**src/rtl/program_counter_unit_if.sv**
```systemverilog
// Fetch-side bundle for program_counter_unit: redirect requests and holds in, PC and RAS status out.
// The master is the decode/control side and the slave is the PC unit.
interface program_counter_unit_if #(
    parameter int ADDR_W = 16
);
    logic              halt_sys;
    logic              stall;
    logic              branch_taken;
    logic [ADDR_W-1:0] branch_target;
    logic              jump;
    logic              call;
    logic [ADDR_W-1:0] jump_target;
    logic              ret;
    logic [ADDR_W-1:0] ret_address;
    logic [ADDR_W-1:0] out_address;
    logic [ADDR_W-1:0] next_address;
    logic              redirect_pending;
    logic              ras_empty;
    logic              ras_full;

    modport master (
        output halt_sys, stall, branch_taken, branch_target, jump, call,
               jump_target, ret, ret_address,
        input  out_address, next_address, redirect_pending, ras_empty, ras_full
    );

    modport slave (
        input  halt_sys, stall, branch_taken, branch_target, jump, call,
               jump_target, ret, ret_address,
        output out_address, next_address, redirect_pending, ras_empty, ras_full
    );
endinterface

```
**src/rtl/program_counter_unit.sv**
```systemverilog
// Program counter with next-PC selection, a pending-redirect register for holds, and an
// optional circular return-address stack built only when PC_RAS_EN is defined.
module program_counter_unit #(
    parameter int ADDR_W     = 16,
    parameter int INC        = 2,
    parameter int RESET_ADDR = 0,
    parameter int RAS_DEPTH  = 4
) (
    input logic                   clk,
    input logic                   rst,
    program_counter_unit_if.slave bus
);

    generate
        if ((RAS_DEPTH < 2) || ((RAS_DEPTH & (RAS_DEPTH - 1)) != 0)) begin : g_bad_ras_depth
            $error("RAS_DEPTH must be a power of two and at least 2");
        end
    endgenerate

    logic              hold;
    logic              live;
    logic [ADDR_W-1:0] seq_address;
    logic [ADDR_W-1:0] ret_target;
    logic [ADDR_W-1:0] live_target;
    logic [ADDR_W-1:0] next_pc;
    logic [ADDR_W-1:0] pc_reg;
    logic [ADDR_W-1:0] pending_target_reg;
    logic              pending_reg;

    assign hold        = bus.halt_sys | bus.stall;
    assign live        = bus.ret | bus.call | bus.jump | bus.branch_taken;
    assign seq_address = pc_reg + ADDR_W'(INC);

`ifdef PC_RAS_EN
    localparam int              PTR_W     = $clog2(RAS_DEPTH);
    localparam logic [PTR_W-1:0] PTR_ONE   = PTR_W'(1);
    localparam logic [PTR_W:0]   DEPTH_CNT = (PTR_W + 1)'(RAS_DEPTH);

    // sp_reg points at the next free slot; when full it also points at the oldest entry,
    // so a push while full overwrites the oldest return address.
    logic [ADDR_W-1:0] ras_mem [RAS_DEPTH];
    logic [PTR_W-1:0]  sp_reg;
    logic [PTR_W:0]    count_reg;
    logic              push;
    logic              pop;

    assign pop        = bus.ret && (count_reg != '0);
    assign push       = bus.call && !bus.ret;
    assign ret_target = (count_reg != '0) ? ras_mem[sp_reg - PTR_ONE] : bus.ret_address;

    always_ff @(posedge clk) begin
        if (push) begin
            ras_mem[sp_reg] <= seq_address;
        end
    end

    always_ff @(posedge clk or posedge rst) begin
        if (rst) begin
            sp_reg    <= '0;
            count_reg <= '0;
        end else if (pop) begin
            sp_reg    <= sp_reg - PTR_ONE;
            count_reg <= count_reg - 1'b1;
        end else if (push) begin
            sp_reg <= sp_reg + PTR_ONE;
            if (count_reg != DEPTH_CNT) begin
                count_reg <= count_reg + 1'b1;
            end
        end
    end

    assign bus.ras_empty = (count_reg == '0);
    assign bus.ras_full  = (count_reg == DEPTH_CNT);
`else
    assign ret_target    = bus.ret_address;
    assign bus.ras_empty = 1'b1;
    assign bus.ras_full  = 1'b0;
`endif

    // Priority ret > call > jump > branch; lower requests in the same cycle are dropped.
    always_comb begin
        live_target = bus.branch_target;
        if (bus.ret) begin
            live_target = ret_target;
        end else if (bus.call || bus.jump) begin
            live_target = bus.jump_target;
        end
    end

    always_comb begin
        next_pc = seq_address;
        if (hold) begin
            next_pc = pc_reg;
        end else if (live) begin
            next_pc = live_target;
        end else if (pending_reg) begin
            next_pc = pending_target_reg;
        end
    end

    always_ff @(posedge clk or posedge rst) begin
        if (rst) begin
            pc_reg             <= ADDR_W'(RESET_ADDR);
            pending_reg        <= 1'b0;
            pending_target_reg <= '0;
        end else begin
            pc_reg <= next_pc;
            if (hold && live) begin
                pending_reg        <= 1'b1;
                pending_target_reg <= live_target;
            end else if (!hold) begin
                pending_reg <= 1'b0;
            end
        end
    end

    assign bus.out_address      = pc_reg;
    assign bus.next_address     = next_pc;
    assign bus.redirect_pending = pending_reg;

endmodule
```
**src/flat_wrapper.sv**
```systemverilog
// flat-port wrapper written by rule: the top's interface ports become plain ports
module program_counter_unit_flat 
#(
    parameter int ADDR_W     = 16,
    parameter int INC        = 2,
    parameter int RESET_ADDR = 0,
    parameter int RAS_DEPTH  = 4
)
  (clk, rst, bus_halt_sys, bus_stall, bus_branch_taken, bus_branch_target, bus_jump, bus_call, bus_jump_target, bus_ret, bus_ret_address, bus_out_address, bus_next_address, bus_redirect_pending, bus_ras_empty, bus_ras_full);
  program_counter_unit_if #(.ADDR_W(ADDR_W)) bus_i ();
  input logic clk;
  input logic rst;
  input wire logic [$bits(bus_i.halt_sys)-1:0] bus_halt_sys;
  input wire logic [$bits(bus_i.stall)-1:0] bus_stall;
  input wire logic [$bits(bus_i.branch_taken)-1:0] bus_branch_taken;
  input wire logic [$bits(bus_i.branch_target)-1:0] bus_branch_target;
  input wire logic [$bits(bus_i.jump)-1:0] bus_jump;
  input wire logic [$bits(bus_i.call)-1:0] bus_call;
  input wire logic [$bits(bus_i.jump_target)-1:0] bus_jump_target;
  input wire logic [$bits(bus_i.ret)-1:0] bus_ret;
  input wire logic [$bits(bus_i.ret_address)-1:0] bus_ret_address;
  output wire logic [$bits(bus_i.out_address)-1:0] bus_out_address;
  output wire logic [$bits(bus_i.next_address)-1:0] bus_next_address;
  output wire logic [$bits(bus_i.redirect_pending)-1:0] bus_redirect_pending;
  output wire logic [$bits(bus_i.ras_empty)-1:0] bus_ras_empty;
  output wire logic [$bits(bus_i.ras_full)-1:0] bus_ras_full;
  assign bus_i.halt_sys = bus_halt_sys;
  assign bus_i.stall = bus_stall;
  assign bus_i.branch_taken = bus_branch_taken;
  assign bus_i.branch_target = bus_branch_target;
  assign bus_i.jump = bus_jump;
  assign bus_i.call = bus_call;
  assign bus_i.jump_target = bus_jump_target;
  assign bus_i.ret = bus_ret;
  assign bus_i.ret_address = bus_ret_address;
  assign bus_out_address = bus_i.out_address;
  assign bus_next_address = bus_i.next_address;
  assign bus_redirect_pending = bus_i.redirect_pending;
  assign bus_ras_empty = bus_i.ras_empty;
  assign bus_ras_full = bus_i.ras_full;
  program_counter_unit #(.ADDR_W(ADDR_W), .INC(INC), .RESET_ADDR(RESET_ADDR), .RAS_DEPTH(RAS_DEPTH)) u_core (.clk(clk), .rst(rst), .bus(bus_i));
endmodule
```
**config.mk**
```make
export PLATFORM = asap7
export DESIGN_NAME = program_counter_unit_flat
export DESIGN_NICKNAME = d
export VERILOG_FILES = /design/src/rtl/program_counter_unit_if.sv /design/src/rtl/program_counter_unit.sv /design/src/flat_wrapper.sv
export SDC_FILE = /design/constraint.sdc
export NUM_CORES = 1
export LEC_CHECK = 0
export BUFFER_PORTS_ARGS = -buffer_cell BUFx3_ASAP7_75t_R
export CAP_MARGIN = 20
export CORE_MARGIN = 1
export CORE_UTILIZATION = 45
export CORNER = BC
export DETAILED_ROUTE_END_ITERATION = 6
export PLACE_DENSITY = 0.75
export SYNTH_ARGS = -nofsm -noshare
export SYNTH_HDL_FRONTEND = slang
export SYNTH_SLANG_ARGS = --single-unit
export TNS_END_PERCENT = 50
```
**constraint.sdc**
```tcl
# times in ps, capacitances in fF
create_clock -name clk -period 480 [get_ports clk]
set_input_delay 96 -clock clk [delete_from_list [all_inputs] [get_ports clk]]
set_output_delay 96 -clock clk [all_outputs]
set_load 0.5 [all_outputs]
```
==> summary by stage, run 1 <==
Run status
The flow ran to the end, and the final reports show no timing, DRC or antenna violations.

Power
The reported leakage power is 23.6 nW. The power density of the placed cells is 6390 nW/um^2. The largest voltage drop on the vdd net is 1420 uV.

Critical path
The sort of element at the start of the critical path is a primary input. Of all nets on the critical path, the largest fanout is 28. The reg2reg setup slack is 264 ps. The worst setup path is captured at a primary output. The destination of the worst register-to-register timing path is u_core.bus.out_address[14]. At the worst endpoint, the required time is 384 ps. The origin of the worst setup path is bus_ret. The worst-case reg-to-reg path depth is 5. The worst setup path category is primary input to primary output.

At the worst endpoint, the arrival time is 324 ps. In this run the critical register-to-register path is launched from u_core.bus.out_address[1]. The endpoint of the most critical setup path is bus_next_address[14].

Floorplanning
The floorplan step set the die height to 11.0 um. The full die area is 120 um^2. The overall die width is 11.0 um.

The boundary pin count is 91. The number of rows created at floorplan is 32. In this run the standard cell core region covers 77.0 um^2.

The initial core utilization is 47.0%.

Routing
Dividing the detail-routed wire length by the instance count gives 1.85 um. The count of nets left with antenna violations once routing finished came out at 0. The sum of routed wire length over all layers is 861 um. The detailed router finished its first iteration with 89 violations. In the routed design, unresolved DRC markers number 0. The total number of vias is 3,173. Dividing the detail-routed via count by the number of cells gives 6.82. The first-pass detailed-route iteration total is 3.

Layout
The count of nets after finishing is 457. Of the cells placed in the final design, the portion with a size suffix greater than 1 is 39.9%. The relative area change from synthesis to final layout is 27.7%. The antenna cell count is 0.

Global routing
The first global-routing pass estimated 1370 um of wire. The global route total overflow is 0. The combined global-route utilization of all metal layers is 8.69%. The via count of the first global-routing pass is 3,021. Entering global routing, the biggest net connects 34 pins.

Run
The tool flagged a number of max-cap violations equal to 0.

Timing
The final clock skew is 3.71 ps. The final-report setup violation count is 0. Summed over all failing endpoints, the final setup total negative slack is 0 ps. The final worst-path setup slack is 60.4 ps. For the pin with the worst max-slew slack, the measured transition is 201 ps. The fmax is 2380 MHz. The max-slew headroom at the worst pin is 37.1%. The final hold violation count came to 0. Setup repair after global routing left no endpoint under its margin.

The final period demand of the worst path is 420 ps. The worst hold margin is 38.9 ps. The number of pins with negative max-slew slack in the final report is 0. Of the available clock period, the critical path in the final layout requires 87.4%.

Yosys
In this run, synthesis produced a sequential element count of 33. After synthesis the cells add up to 36.2 um^2. After synthesis, the mean cell area works out to 0.123 um^2. The sequential cell area fraction in the yosys report is 34.6%. The count of distinct cell types in the synthesized netlist is 29. The count of yosys warnings during synthesis is 1. The post-synthesis instance total is 294.

Clock network
Counting every sink on the clock net gives 33. Once the clock tree was built, the resizer swapped 0 gates to a different size. The maximum buffer depth of the clock tree is 2. The number of buffers inserted during clock tree synthesis is 5. The number of H-tree levels is 2.

The cell at the root of the clock tree is BUFx2_ASAP7_75t_R. TritonCTS built the clock tree. The clock insertion delay at the later pin of the skew report is 38 ps. After clock tree synthesis, the clock-pin slew on the worst setup and hold paths is 23 ps. Buffers added to address setup during post-CTS repair amount to 0.

The number of buffers added to fix hold violations after cts is 0.

Worst hold path
Counting instances, the worst hold path has a depth of 1. The class of the most critical hold timing path is flip-flop to flip-flop.

Placement
The global placer's final weighted congestion is 0.566. The worst slack at placement is 65.9 ps. The placed wire-length estimate after detailed placement is 679 um. Port buffering added 88 buffers.
## synth_stat cells
master | number | share of area, %
AO21x1_ASAP7_75t_R | 59 | 14
AND2x2_ASAP7_75t_R | 33 | 8.0
DFFASRHQNx1_ASAP7_75t_R | 33 | 35
INVx1_ASAP7_75t_R | 29 | 3.5
NOR2x1_ASAP7_75t_R | 24 | 5.8
OA21x2_ASAP7_75t_R | 20 | 5.6
BUFx2_ASAP7_75t_R | 16 | 3.2
AO221x1_ASAP7_75t_R | 15 | 6.0
OAI21x1_ASAP7_75t_R | 8 | 2.6
OR4x1_ASAP7_75t_R | 8 | 2.3
NAND2x1_ASAP7_75t_R | 7 | 1.7
BUFx3_ASAP7_75t_R | 6 | 1.5
OR2x2_ASAP7_75t_R | 6 | 1.5
OR3x1_ASAP7_75t_R | 5 | 1.2
AND3x1_ASAP7_75t_R | 3 | 0.73
OA211x2_ASAP7_75t_R | 3 | 0.97
AND4x1_ASAP7_75t_R | 2 | 0.56
AO22x1_ASAP7_75t_R | 2 | 0.73
AO32x1_ASAP7_75t_R | 2 | 0.64
AOI21x1_ASAP7_75t_R | 2 | 0.64
AOI22x1_ASAP7_75t_R | 2 | 0.81
OAI22x1_ASAP7_75t_R | 2 | 0.81
AOI211x1_ASAP7_75t_R | 1 | 0.48
AOI221x1_ASAP7_75t_R | 1 | 0.56
OA22x2_ASAP7_75t_R | 1 | 0.40
OR5x1_ASAP7_75t_R | 1 | 0.32
TIEHIx1_ASAP7_75t_R | 1 | 0.12
TIELOx1_ASAP7_75t_R | 1 | 0.12
XNOR2x2_ASAP7_75t_R | 1 | 0.44
## how the worst min path moves through the flow
stage | from | to | slack (ps)
floorplan | u_core.pending_target_reg[9] | u_core.pending_target_reg[9] | 37
global route | u_core.pending_target_reg[9] | u_core.pending_target_reg[9] | 40
detailed placement | u_core.pending_target_reg[9] | u_core.pending_target_reg[9] | 39
global placement | u_core.pending_target_reg[9] | u_core.pending_target_reg[9] | 38
finish | u_core.pending_target_reg[9] | u_core.pending_target_reg[9] | 39
CTS | u_core.pending_target_reg[9] | u_core.pending_target_reg[9] | 39
## final cells by class
class / count / area (um^2)
well taps: 64 / 1.87
flip-flops and latches: 33 / 12.5
clock buffers: 7 / 0.612
inverters: 29 / 1.27
fillers: 462 / 30.8
tie cells: 35 / 1.53
repair buffers: 89 / 7.79
multi-input cells: 208 / 20.6
## metrics by stage
step	instances	total power [W]	area, um^2	util (%)
5_1_grt	465	0.000305	46.2	60.0
4_1_cts	465	0.000296	46.2	60.0
2_1_floorplan	327	0.000193	37.6	-
3_5_place_dp	458	0.000238	45.6	59.2
3_3_place_gp	458	0.000237	45.6	59.2
6_report	465	0.000295	46.2	60.0
## per-layer routing
layer | share of wire (%) | GRT usage, % | vias up | wire (um)
M4 | 14 | 3.86 | 57 | 118
M7 | 0 | 0 | - | 0
M5 | 5.7 | 4.07 | 0 | 49
M1 | - | - | 1202 | -
M2 | 35 | 19.2 | 1670 | 305
M6 | 0 | 0 | 0 | 0
M3 | 45 | 15.7 | 244 | 388
## placed cells by master (no fill, tap or decap), types with 2 or more instances in the layout
| master | Yosys | layout |
|---|---|---|
| AND2x2_ASAP7_75t_R | 33 | 33 |
| AND3x1_ASAP7_75t_R | 3 | 3 |
| AND4x1_ASAP7_75t_R | 2 | 2 |
| AO21x1_ASAP7_75t_R | 59 | 59 |
| AO221x1_ASAP7_75t_R | 15 | 15 |
| AO22x1_ASAP7_75t_R | 2 | 2 |
| AO32x1_ASAP7_75t_R | 2 | 2 |
| AOI21x1_ASAP7_75t_R | 2 | 2 |
| AOI22x1_ASAP7_75t_R | 2 | 2 |
| BUFx2_ASAP7_75t_R | 16 | 6 |
| BUFx3_ASAP7_75t_R | 6 | 89 |
| DFFASRHQNx1_ASAP7_75t_R | 33 | 33 |
| INVx1_ASAP7_75t_R | 29 | 29 |
| NAND2x1_ASAP7_75t_R | 7 | 7 |
| NOR2x1_ASAP7_75t_R | 24 | 24 |
| OA211x2_ASAP7_75t_R | 3 | 3 |
| OA21x2_ASAP7_75t_R | 20 | 20 |
| OAI21x1_ASAP7_75t_R | 8 | 8 |
| OAI22x1_ASAP7_75t_R | 2 | 2 |
| OR2x2_ASAP7_75t_R | 6 | 6 |
| OR3x1_ASAP7_75t_R | 5 | 5 |
| OR4x1_ASAP7_75t_R | 8 | 8 |
| TIEHIx1_ASAP7_75t_R | 1 | 34 |
## worst max-delay path, stage by stage
cell	delay, ps
BUFx3_ASAP7_75t_R	26
OR4x1_ASAP7_75t_R	57
NOR2x1_ASAP7_75t_R	59
OA21x2_ASAP7_75t_R	26
AO221x1_ASAP7_75t_R	18
OA21x2_ASAP7_75t_R	17
BUFx3_ASAP7_75t_R	13
## logic make-up (layout without fill, tap and decap cells)
kind of cell / Yosys count / after routing / synth area share, %
compound gates: 118 / 118 / 34.6
xor+xnor: 1 / 1 / 0.443
buf+inv: 51 / 125 / 8.18
flops: 33 / 33 / 34.6
other cells: 2 / 35 / 0.242
simple gates: 89 / 89 / 22.0
## where the power goes
group / internal, W / leakage [nW] / switching (W)
Sequential: 0.000104 / 3.89 / 0.0000172
Combinational: 0.0000669 / 19.3 / 0.0000476
Clock: 0.0000260 / 0.413 / 0.0000340
Note: power is estimated with default switching activity, not from simulation.
==> inputs of run 2 (changes only) <==
Settings changed: CORE_ASPECT_RATIO set to 0.5, CORE_UTILIZATION 45 to 53, PLACE_DENSITY 0.75 to 0.86.
Clock period 480 ps to 390 ps, I/O delays scaled along.
==> run 2 against run 1 <==
Clock-buffer cell count did not move. Register-to-register slack got worse by 88 ps. Worst setup slack got worse by 17 ps. Critical path depth did not move. Final cell count fell by 4.1%. Sequential cell count did not move. Worst hold slack improved by 1.3 ps. Critical path type unchanged. Largest cell class unchanged. Largest power group unchanged.
==> summary by stage, run 2 (synthesis gave the netlist of run 1 again) <==
Run status
Outcome: finished clean (unchanged).

Power
The logic gate share of total power is 37.8% (was 38.8%). The post-layout total power is 0.000381 W (was 0.000295 W). The switching portion of total power was 32.7% (was 33.4%). The share of power burned in registers is 39.4% (was 40.9%).

The largest voltage drop on the vdd net is 2880 uV (was 1420 uV). The internal power summed over all cells is 0.000256 W (was 0.000197 W). The power density of the placed cells is 8290 nW/um^2 (was 6390 nW/um^2).

The net switching power is 0.000125 W (was 0.0000988 W). The reported leakage power was 24.0 nW (was 23.6 nW). The share of total power in the clock network is 22.8% (was 20.3%).

Clock network
The clock tree from TritonCTS is built (unchanged). The count of buffers added by post-CTS timing repair for setup came to 0 (unchanged). The number of buffers added to fix hold violations after cts is 0 (unchanged). The number of gates resized after CTS is 0 (unchanged). The clock sink total is 33 (unchanged). The clock insertion delay at the later pin of the skew report is 41 ps (was 38 ps). The cell at the root of the clock tree is BUFx4_ASAP7_75t_R (was BUFx2_ASAP7_75t_R). The number of H-tree levels was 2 (unchanged).

The clock transition at the register clock pins on the worst setup and hold paths after CTS came to 15 ps (was 23 ps). The number of buffers inserted during clock tree synthesis is 5 (unchanged). The maximum buffer depth of the clock tree is 2 (unchanged).

Floorplanning
The die boundary height was 7.84 um (was 11.0 um). The area of the placeable core is 65.8 um^2 (was 77.0 um^2). The number of rows created at floorplan is 21 (was 32). The boundary pin count is 91 (unchanged). The full die area is 107 um^2 (was 120 um^2). The initial core utilization is 55.0% (was 47.0%). The overall die width came to 13.7 um (was 11.0 um).

Routing
The routed wire length per instance is 2.10 um (was 1.85 um). The M2 wire length is 328 um (was 305 um). The highest signal layer in the routed design is M5 (unchanged). The M3 wire length came to 384 um (was 388 um).

The first-pass detailed-route iteration total is 4 (was 3). The wire length on M4 is 175 um (was 118 um). The remaining antenna violation count is 0 (unchanged). The post-route DRC violation count is 0 (unchanged).

The number of design-rule violations left by the first detailed-router iteration is 115 (was 89). The via count normalized by instance count was 7.37 (was 6.82). The total number of vias is 3,288 (was 3,173).

The sum of routed wire length over all layers is 936 um (was 861 um).

Critical path
The worst setup path category is primary input to primary output (unchanged). The data required time of the worst path is 312 ps (was 384 ps). The endpoint class of the critical path is a primary output (unchanged). The largest fanout of any net on the critical path was 13 (was 28). The arrival time reported for the critical path endpoint is 269 ps (was 324 ps). The sort of element at the start of the critical path is a primary input (unchanged).

Layout
The relative area change from synthesis to final layout is 27.0% (was 27.7%). The share of final-layout standard cells stronger than drive strength 1 is 40.3% (was 39.9%). The most common cell after layout, fill and taps aside is BUFx3_ASAP7_75t_R (unchanged). The antenna cell count was 0 (unchanged).

The area of all placed cells without fillers came to 46.0 um^2 (was 46.2 um^2). The number of standard cells in the final layout excluding fillers is 446 (was 465). The total area of multi-input combinational cells is 20.6 um^2 (unchanged).

The count of nets after finishing is 460 (was 457). Most used cells in the layout excluding fill and tap cells: 92 x BUFx3_ASAP7_75t_R, 59 x AO21x1_ASAP7_75t_R, 34 x TIEHIx1_ASAP7_75t_R, 33 x AND2x2_ASAP7_75t_R, 33 x DFFASRHQNx1_ASAP7_75t_R (was 89 x BUFx3_ASAP7_75t_R, 59 x AO21x1_ASAP7_75t_R, 34 x TIEHIx1_ASAP7_75t_R, 33 x AND2x2_ASAP7_75t_R, 33 x DFFASRHQNx1_ASAP7_75t_R). The number of fill cells is 350 (was 462). The register area is 12.5 um^2 (unchanged).

Timing
The pin slew with the least headroom to its limit is 203 ps (was 201 ps). The setup total negative slack is 0 ps (unchanged). The final-report setup violation count was 0 (unchanged). The final clock skew is 2.32 ps (was 3.71 ps).

The number of pins with negative max-slew slack in the final report came to 0 (unchanged). The max-slew headroom at the worst pin is 36.7% (was 37.1%). The fmax is 2880 MHz. The smallest clock period supported by the final layout is computed as 347 ps. The final hold violation count is 0 (unchanged). The final worst-path setup slack is 43.2 ps (was 60.4 ps). RSZ-0062 raised after global routing: no (unchanged). The final worst-path cycle share is 88.9%.

Placement
The placed wire-length estimate after detailed placement is 757 um (was 679 um). The cell area reported after detailed placement is 45.2 um^2 (was 45.6 um^2). The port buffer count is 88 (unchanged).

The worst slack at placement is 49.3 ps (was 65.9 ps). The instance count after placement with tap cells included is 439 (was 458). The global placer's final weighted congestion is 0.580 (was 0.566).

Global routing
The via count of the first global-routing pass is 3,018 (was 3,021). The wire length of the first global-routing pass is 1490 um (was 1370 um). The combined global-route utilization of all metal layers was 10.9% (was 8.69%). The global route total overflow is 0 (unchanged). The maximum number of pins on one net before global-route repair is 34 (unchanged).

Run
The number of maximum-capacitance constraint violations is 0 (unchanged).

Worst hold path
The class of the most critical hold timing path is flip-flop to flip-flop (unchanged).
## run 2: worst paths after layout
| kind | startpoint | to | slack [ps] | cells after the start |
|---|---|---|---|---|
| min in group asynchronous | rst | u_core.bus.out_address[3] | 85 | 2 |
| min reg2reg | u_core.pending_target_reg[9] | u_core.pending_target_reg[9] | 40 | 1 |
| min | u_core.pending_target_reg[9] | u_core.pending_target_reg[9] | 40 | 1 |
| max reg2reg | u_core.bus.out_address[1] | u_core.bus.out_address[14] | 177 | 5 |
| max | bus_ret | bus_next_address[4] | 43 | 7 |
| max in group asynchronous | rst | u_core.pending_target_reg[2] | 272 | 2 |
## run 2: per-stage QoR
step | hold slack [ps] | utilization [%]
4_1_cts | 39.2 | 69.8
3_5_place_dp | 38.9 | 68.7
2_1_floorplan | 37.0 | -
6_report | 40.3 | 69.8
3_3_place_gp | 39.1 | 68.7
5_1_grt | 40.5 | 69.8
## run 2: layout make-up
class	instances	area share (%)
clock buffers	7	1.65
inverters	29	2.76
multi-input cells	208	44.9
flip-flops and latches	33	27.2
well taps	42	2.66
tie cells	35	3.33
repair buffers	92	17.5
## run 2: critical path, cell delays in order
cell,delay [ps]
BUFx3_ASAP7_75t_R,18
OR4x1_ASAP7_75t_R,53
NOR2x1_ASAP7_75t_R,41
AO32x1_ASAP7_75t_R,28
AO21x1_ASAP7_75t_R,12
AO22x1_ASAP7_75t_R,20
BUFx3_ASAP7_75t_R,14
## run 2: power by group through the flow
stage	combinational, W	clock, W	sequential [W]
floorplan	0.0000914	0	0.000146
global placement	0.000141	0	0.000151
detailed placement	0.000144	0	0.000152
CTS	0.000144	0.0000871	0.000150
global route	0.000150	0.0000913	0.000151
finish	0.000144	0.0000870	0.000150
## run 2: per-layer routing
layer	vias up	global-route usage, %
M7	-	0
M6	0	0
M5	0	3.57
M4	51	3.88
M3	361	19.0
M2	1668	27.4
M1	1208	-
==> inputs of run 3 (changes only) <==
Settings changed: CORE_UTILIZATION 53 to 54, CTS_BUF_LIST set to BUFx8_ASAP7_75t_R, PLACE_DENSITY 0.86 to 0.87.
==> run 3 against run 2 <==
Utilization increased by 1.3 points. Final cell count increased by 0.22%. Final area increased by 0.89%. Non-clock buffer count unchanged. Clock power increased by 36%. Register-to-register slack about the same. Critical path depth unchanged. Combinational power about the same. Sequential share of layout area decreased by 0.24 points. Global-route usage decreased by 0.25 points. Sequential cell count unchanged. Sequential power about the same. Critical endpoint unchanged. Largest power group unchanged. Highest routed layer unchanged.
==> summary by stage, run 3 (synthesis gave the netlist of run 1 again) <==
Run status
Outcome: finished clean (unchanged).

Routing
The number of design-rule violations left by the first detailed-router iteration is 122 (was 115). The sum of routed wire length over all layers is 913 um (was 936 um). The post-route DRC violation count is 0 (unchanged). The remaining antenna violation count is 0 (unchanged). The routed wire length per instance is 2.04 um (was 2.10 um). The via count normalized by instance count was 7.34 (was 7.37). The total number of vias came to 3,281 (was 3,288). The first-pass detailed-route iteration total is 4 (unchanged).

Global routing
The maximum number of pins on one net before global-route repair came to 34 (unchanged). The busiest layer in global routing is M2 (unchanged). The M4 routing resource usage after global routing is 5.12% (was 3.88%).

The combined global-route utilization of all metal layers came to 10.6% (was 10.9%). The via count of the first global-routing pass is 3,022 (was 3,018). The M2 routing resource usage after global routing is 25.8% (was 27.4%).

The wire length of the first global-routing pass is 1430 um (was 1490 um). The global route total overflow came to 0 (unchanged). The global-route track usage on M3 is 18.0% (was 19.0%).

Placement
The placed wire-length estimate after detailed placement is 719 um (was 757 um). The port buffer count is 88 (unchanged). The global placer's final weighted congestion is 0.579 (was 0.580).

Timing
RSZ-0062 raised after global routing: no (unchanged). The final period demand of the worst path is 349 ps (was 347 ps). The max-slew headroom at the worst pin was 37.4% (was 36.7%).

The final hold violation count is 0 (unchanged). The final clock skew came to 2.29 ps (was 2.32 ps). The final worst-path cycle share was 89.4% (was 88.9%). The pin slew with the least headroom to its limit is 200 ps (was 203 ps).

The worst hold margin is 39.8 ps (was 40.3 ps). The setup total negative slack was 0 ps (unchanged). The final-report setup violation count is 0 (unchanged). The fmax came to 2870 MHz (was 2880 MHz). The number of pins with negative max-slew slack in the final report is 0 (unchanged).

Critical path
The endpoint class of the critical path is a primary output (unchanged). The sort of element at the start of the critical path is a primary input (unchanged). The data required time of the worst path is 312 ps (about the same). The arrival time reported for the critical path endpoint is 271 ps (was 269 ps). The worst setup path category is primary input to primary output (unchanged). The largest fanout of any net on the critical path is 16 (was 13).

Layout
The most common cell after layout, fill and taps aside is BUFx3_ASAP7_75t_R (unchanged). The antenna cell count is 0 (unchanged). Most used cells in the layout excluding fill and tap cells: 92 x BUFx3_ASAP7_75t_R, 59 x AO21x1_ASAP7_75t_R, 34 x TIEHIx1_ASAP7_75t_R, 33 x AND2x2_ASAP7_75t_R, 33 x DFFASRHQNx1_ASAP7_75t_R (unchanged). The relative area change from synthesis to final layout is 28.2% (was 27.0%).

The share of final-layout standard cells stronger than drive strength 1 is 40.2% (was 40.3%). The count of nets after finishing is 460 (unchanged).

Floorplanning
The full die area is 106 um^2 (was 107 um^2). The area of the placeable core is 65.2 um^2 (was 65.8 um^2). The overall die width was 13.6 um (was 13.7 um). The die boundary height is 7.79 um (was 7.84 um). The boundary pin count is 91 (unchanged). The number of rows created at floorplan was 21 (unchanged). The initial core utilization came to 55.5% (was 55.0%).

Power
The net switching power came to 0.000128 W (was 0.000125 W). The share of total power in the clock network is 28.7% (was 22.8%). The internal power summed over all cells is 0.000283 W (was 0.000256 W).

The share of power burned in registers came to 36.6% (was 39.4%). The reported leakage power is 24.4 nW (was 24.0 nW). The power density of the placed cells came to 8860 nW/um^2 (was 8290 nW/um^2). The switching portion of total power is 31.2% (was 32.7%). The largest voltage drop on the vdd net came to 3100 uV (was 2880 uV). The logic gate share of total power is 34.8% (was 37.8%).

Clock network
The clock tree from TritonCTS is built (unchanged). The count of buffers added by post-CTS timing repair for setup was 0 (unchanged). The number of buffers added to fix hold violations after cts is 0 (unchanged). The number of buffers inserted during clock tree synthesis is 5 (unchanged).

The cell at the root of the clock tree is BUFx8_ASAP7_75t_R (was BUFx4_ASAP7_75t_R). The clock insertion delay at the later pin of the skew report is 36 ps (was 41 ps). The number of H-tree levels is 2 (unchanged). The clock transition at the register clock pins on the worst setup and hold paths after CTS is 12 ps (was 15 ps). The clock sink total is 33 (unchanged). The number of gates resized after CTS is 0 (unchanged). The maximum buffer depth of the clock tree is 2 (unchanged).

Run
The number of maximum-capacitance constraint violations was 0 (unchanged).

Worst hold path
The class of the most critical hold timing path is flip-flop to flip-flop (unchanged).
run 3: cell types whose count changed in the layout (fill, tap and decap cells not counted), sizes merged:
cell  previous run  this run
INV             29        31
BUF             99        98
run 3: critical path: stages:
cell and delay [ps]:
BUFx3_ASAP7_75t_R 18, OR4x1_ASAP7_75t_R 54, NOR2x1_ASAP7_75t_R 39, AO32x1_ASAP7_75t_R 28, AO21x1_ASAP7_75t_R 12, AO22x1_ASAP7_75t_R 20, BUFx3_ASAP7_75t_R 14
run 3: area by class of cell:
class | instances | area (um^2)
multi-input combinational | 208 | 20.6
fill | 353 | 18.8
clock buffer | 6 | 1.05
tap | 42 | 1.22
timing repair buffer | 92 | 8.05
sequential | 33 | 12.5
inverter | 29 | 1.27
clock inverter | 2 | 0.117
tie | 35 | 1.53
run 3: per-layer routing:
layer | vias to the layer above | routed length (um)
M1 | 1209 | -
M2 | 1716 | 328
M3 | 298 | 373
M4 | 58 | 161
M5 | 0 | 49
M6 | 0 | 0
M7 | - | 0
run 3: metrics by stage:
stage                     total power (W)  util (%)  std cells  instance area [um^2]  setup WS [ps]
after floorplan                  0.000238         -        327                  37.6           91.2
after global placement           0.000292      69.3        439                  45.2           51.6
after detailed placement         0.000294      69.3        439                  45.2           46.2
after CTS                        0.000412      71.1        447                  46.4           45.8
after global routing             0.000424      71.1        447                  46.4           39.2
final                            0.000411      71.1        447                  46.4           41.2
run 3: path summary, 6_finish.rpt:
| check | startpoint | cells after the start | slack [ps] | end |
|---|---|---|---|---|
| max in group asynchronous | rst | 2 | 268 | u_core.pending_target_reg[3] |
| min in group asynchronous | rst | 2 | 92 | u_core.bus.out_address[3] |
| min | u_core.pending_target_reg[9] | 1 | 40 | u_core.pending_target_reg[9] |
| max reg2reg | u_core.bus.out_address[1] | 5 | 177 | u_core.bus.out_address[14] |
| min reg2reg | u_core.pending_target_reg[9] | 1 | 40 | u_core.pending_target_reg[9] |
| max | bus_ret | 7 | 41 | bus_next_address[4] |
run 3: power groups by stage:
| stage | logic, W | clock network (W) | registers, W |
|---|---|---|---|
| CTS | 0.000143 | 0.000119 | 0.000150 |
| floorplan | 0.0000914 | 0 | 0.000146 |
| detailed placement | 0.000143 | 0 | 0.000152 |
| global route | 0.000149 | 0.000123 | 0.000151 |
| global placement | 0.000141 | 0 | 0.000152 |
| finish | 0.000143 | 0.000118 | 0.000150 |
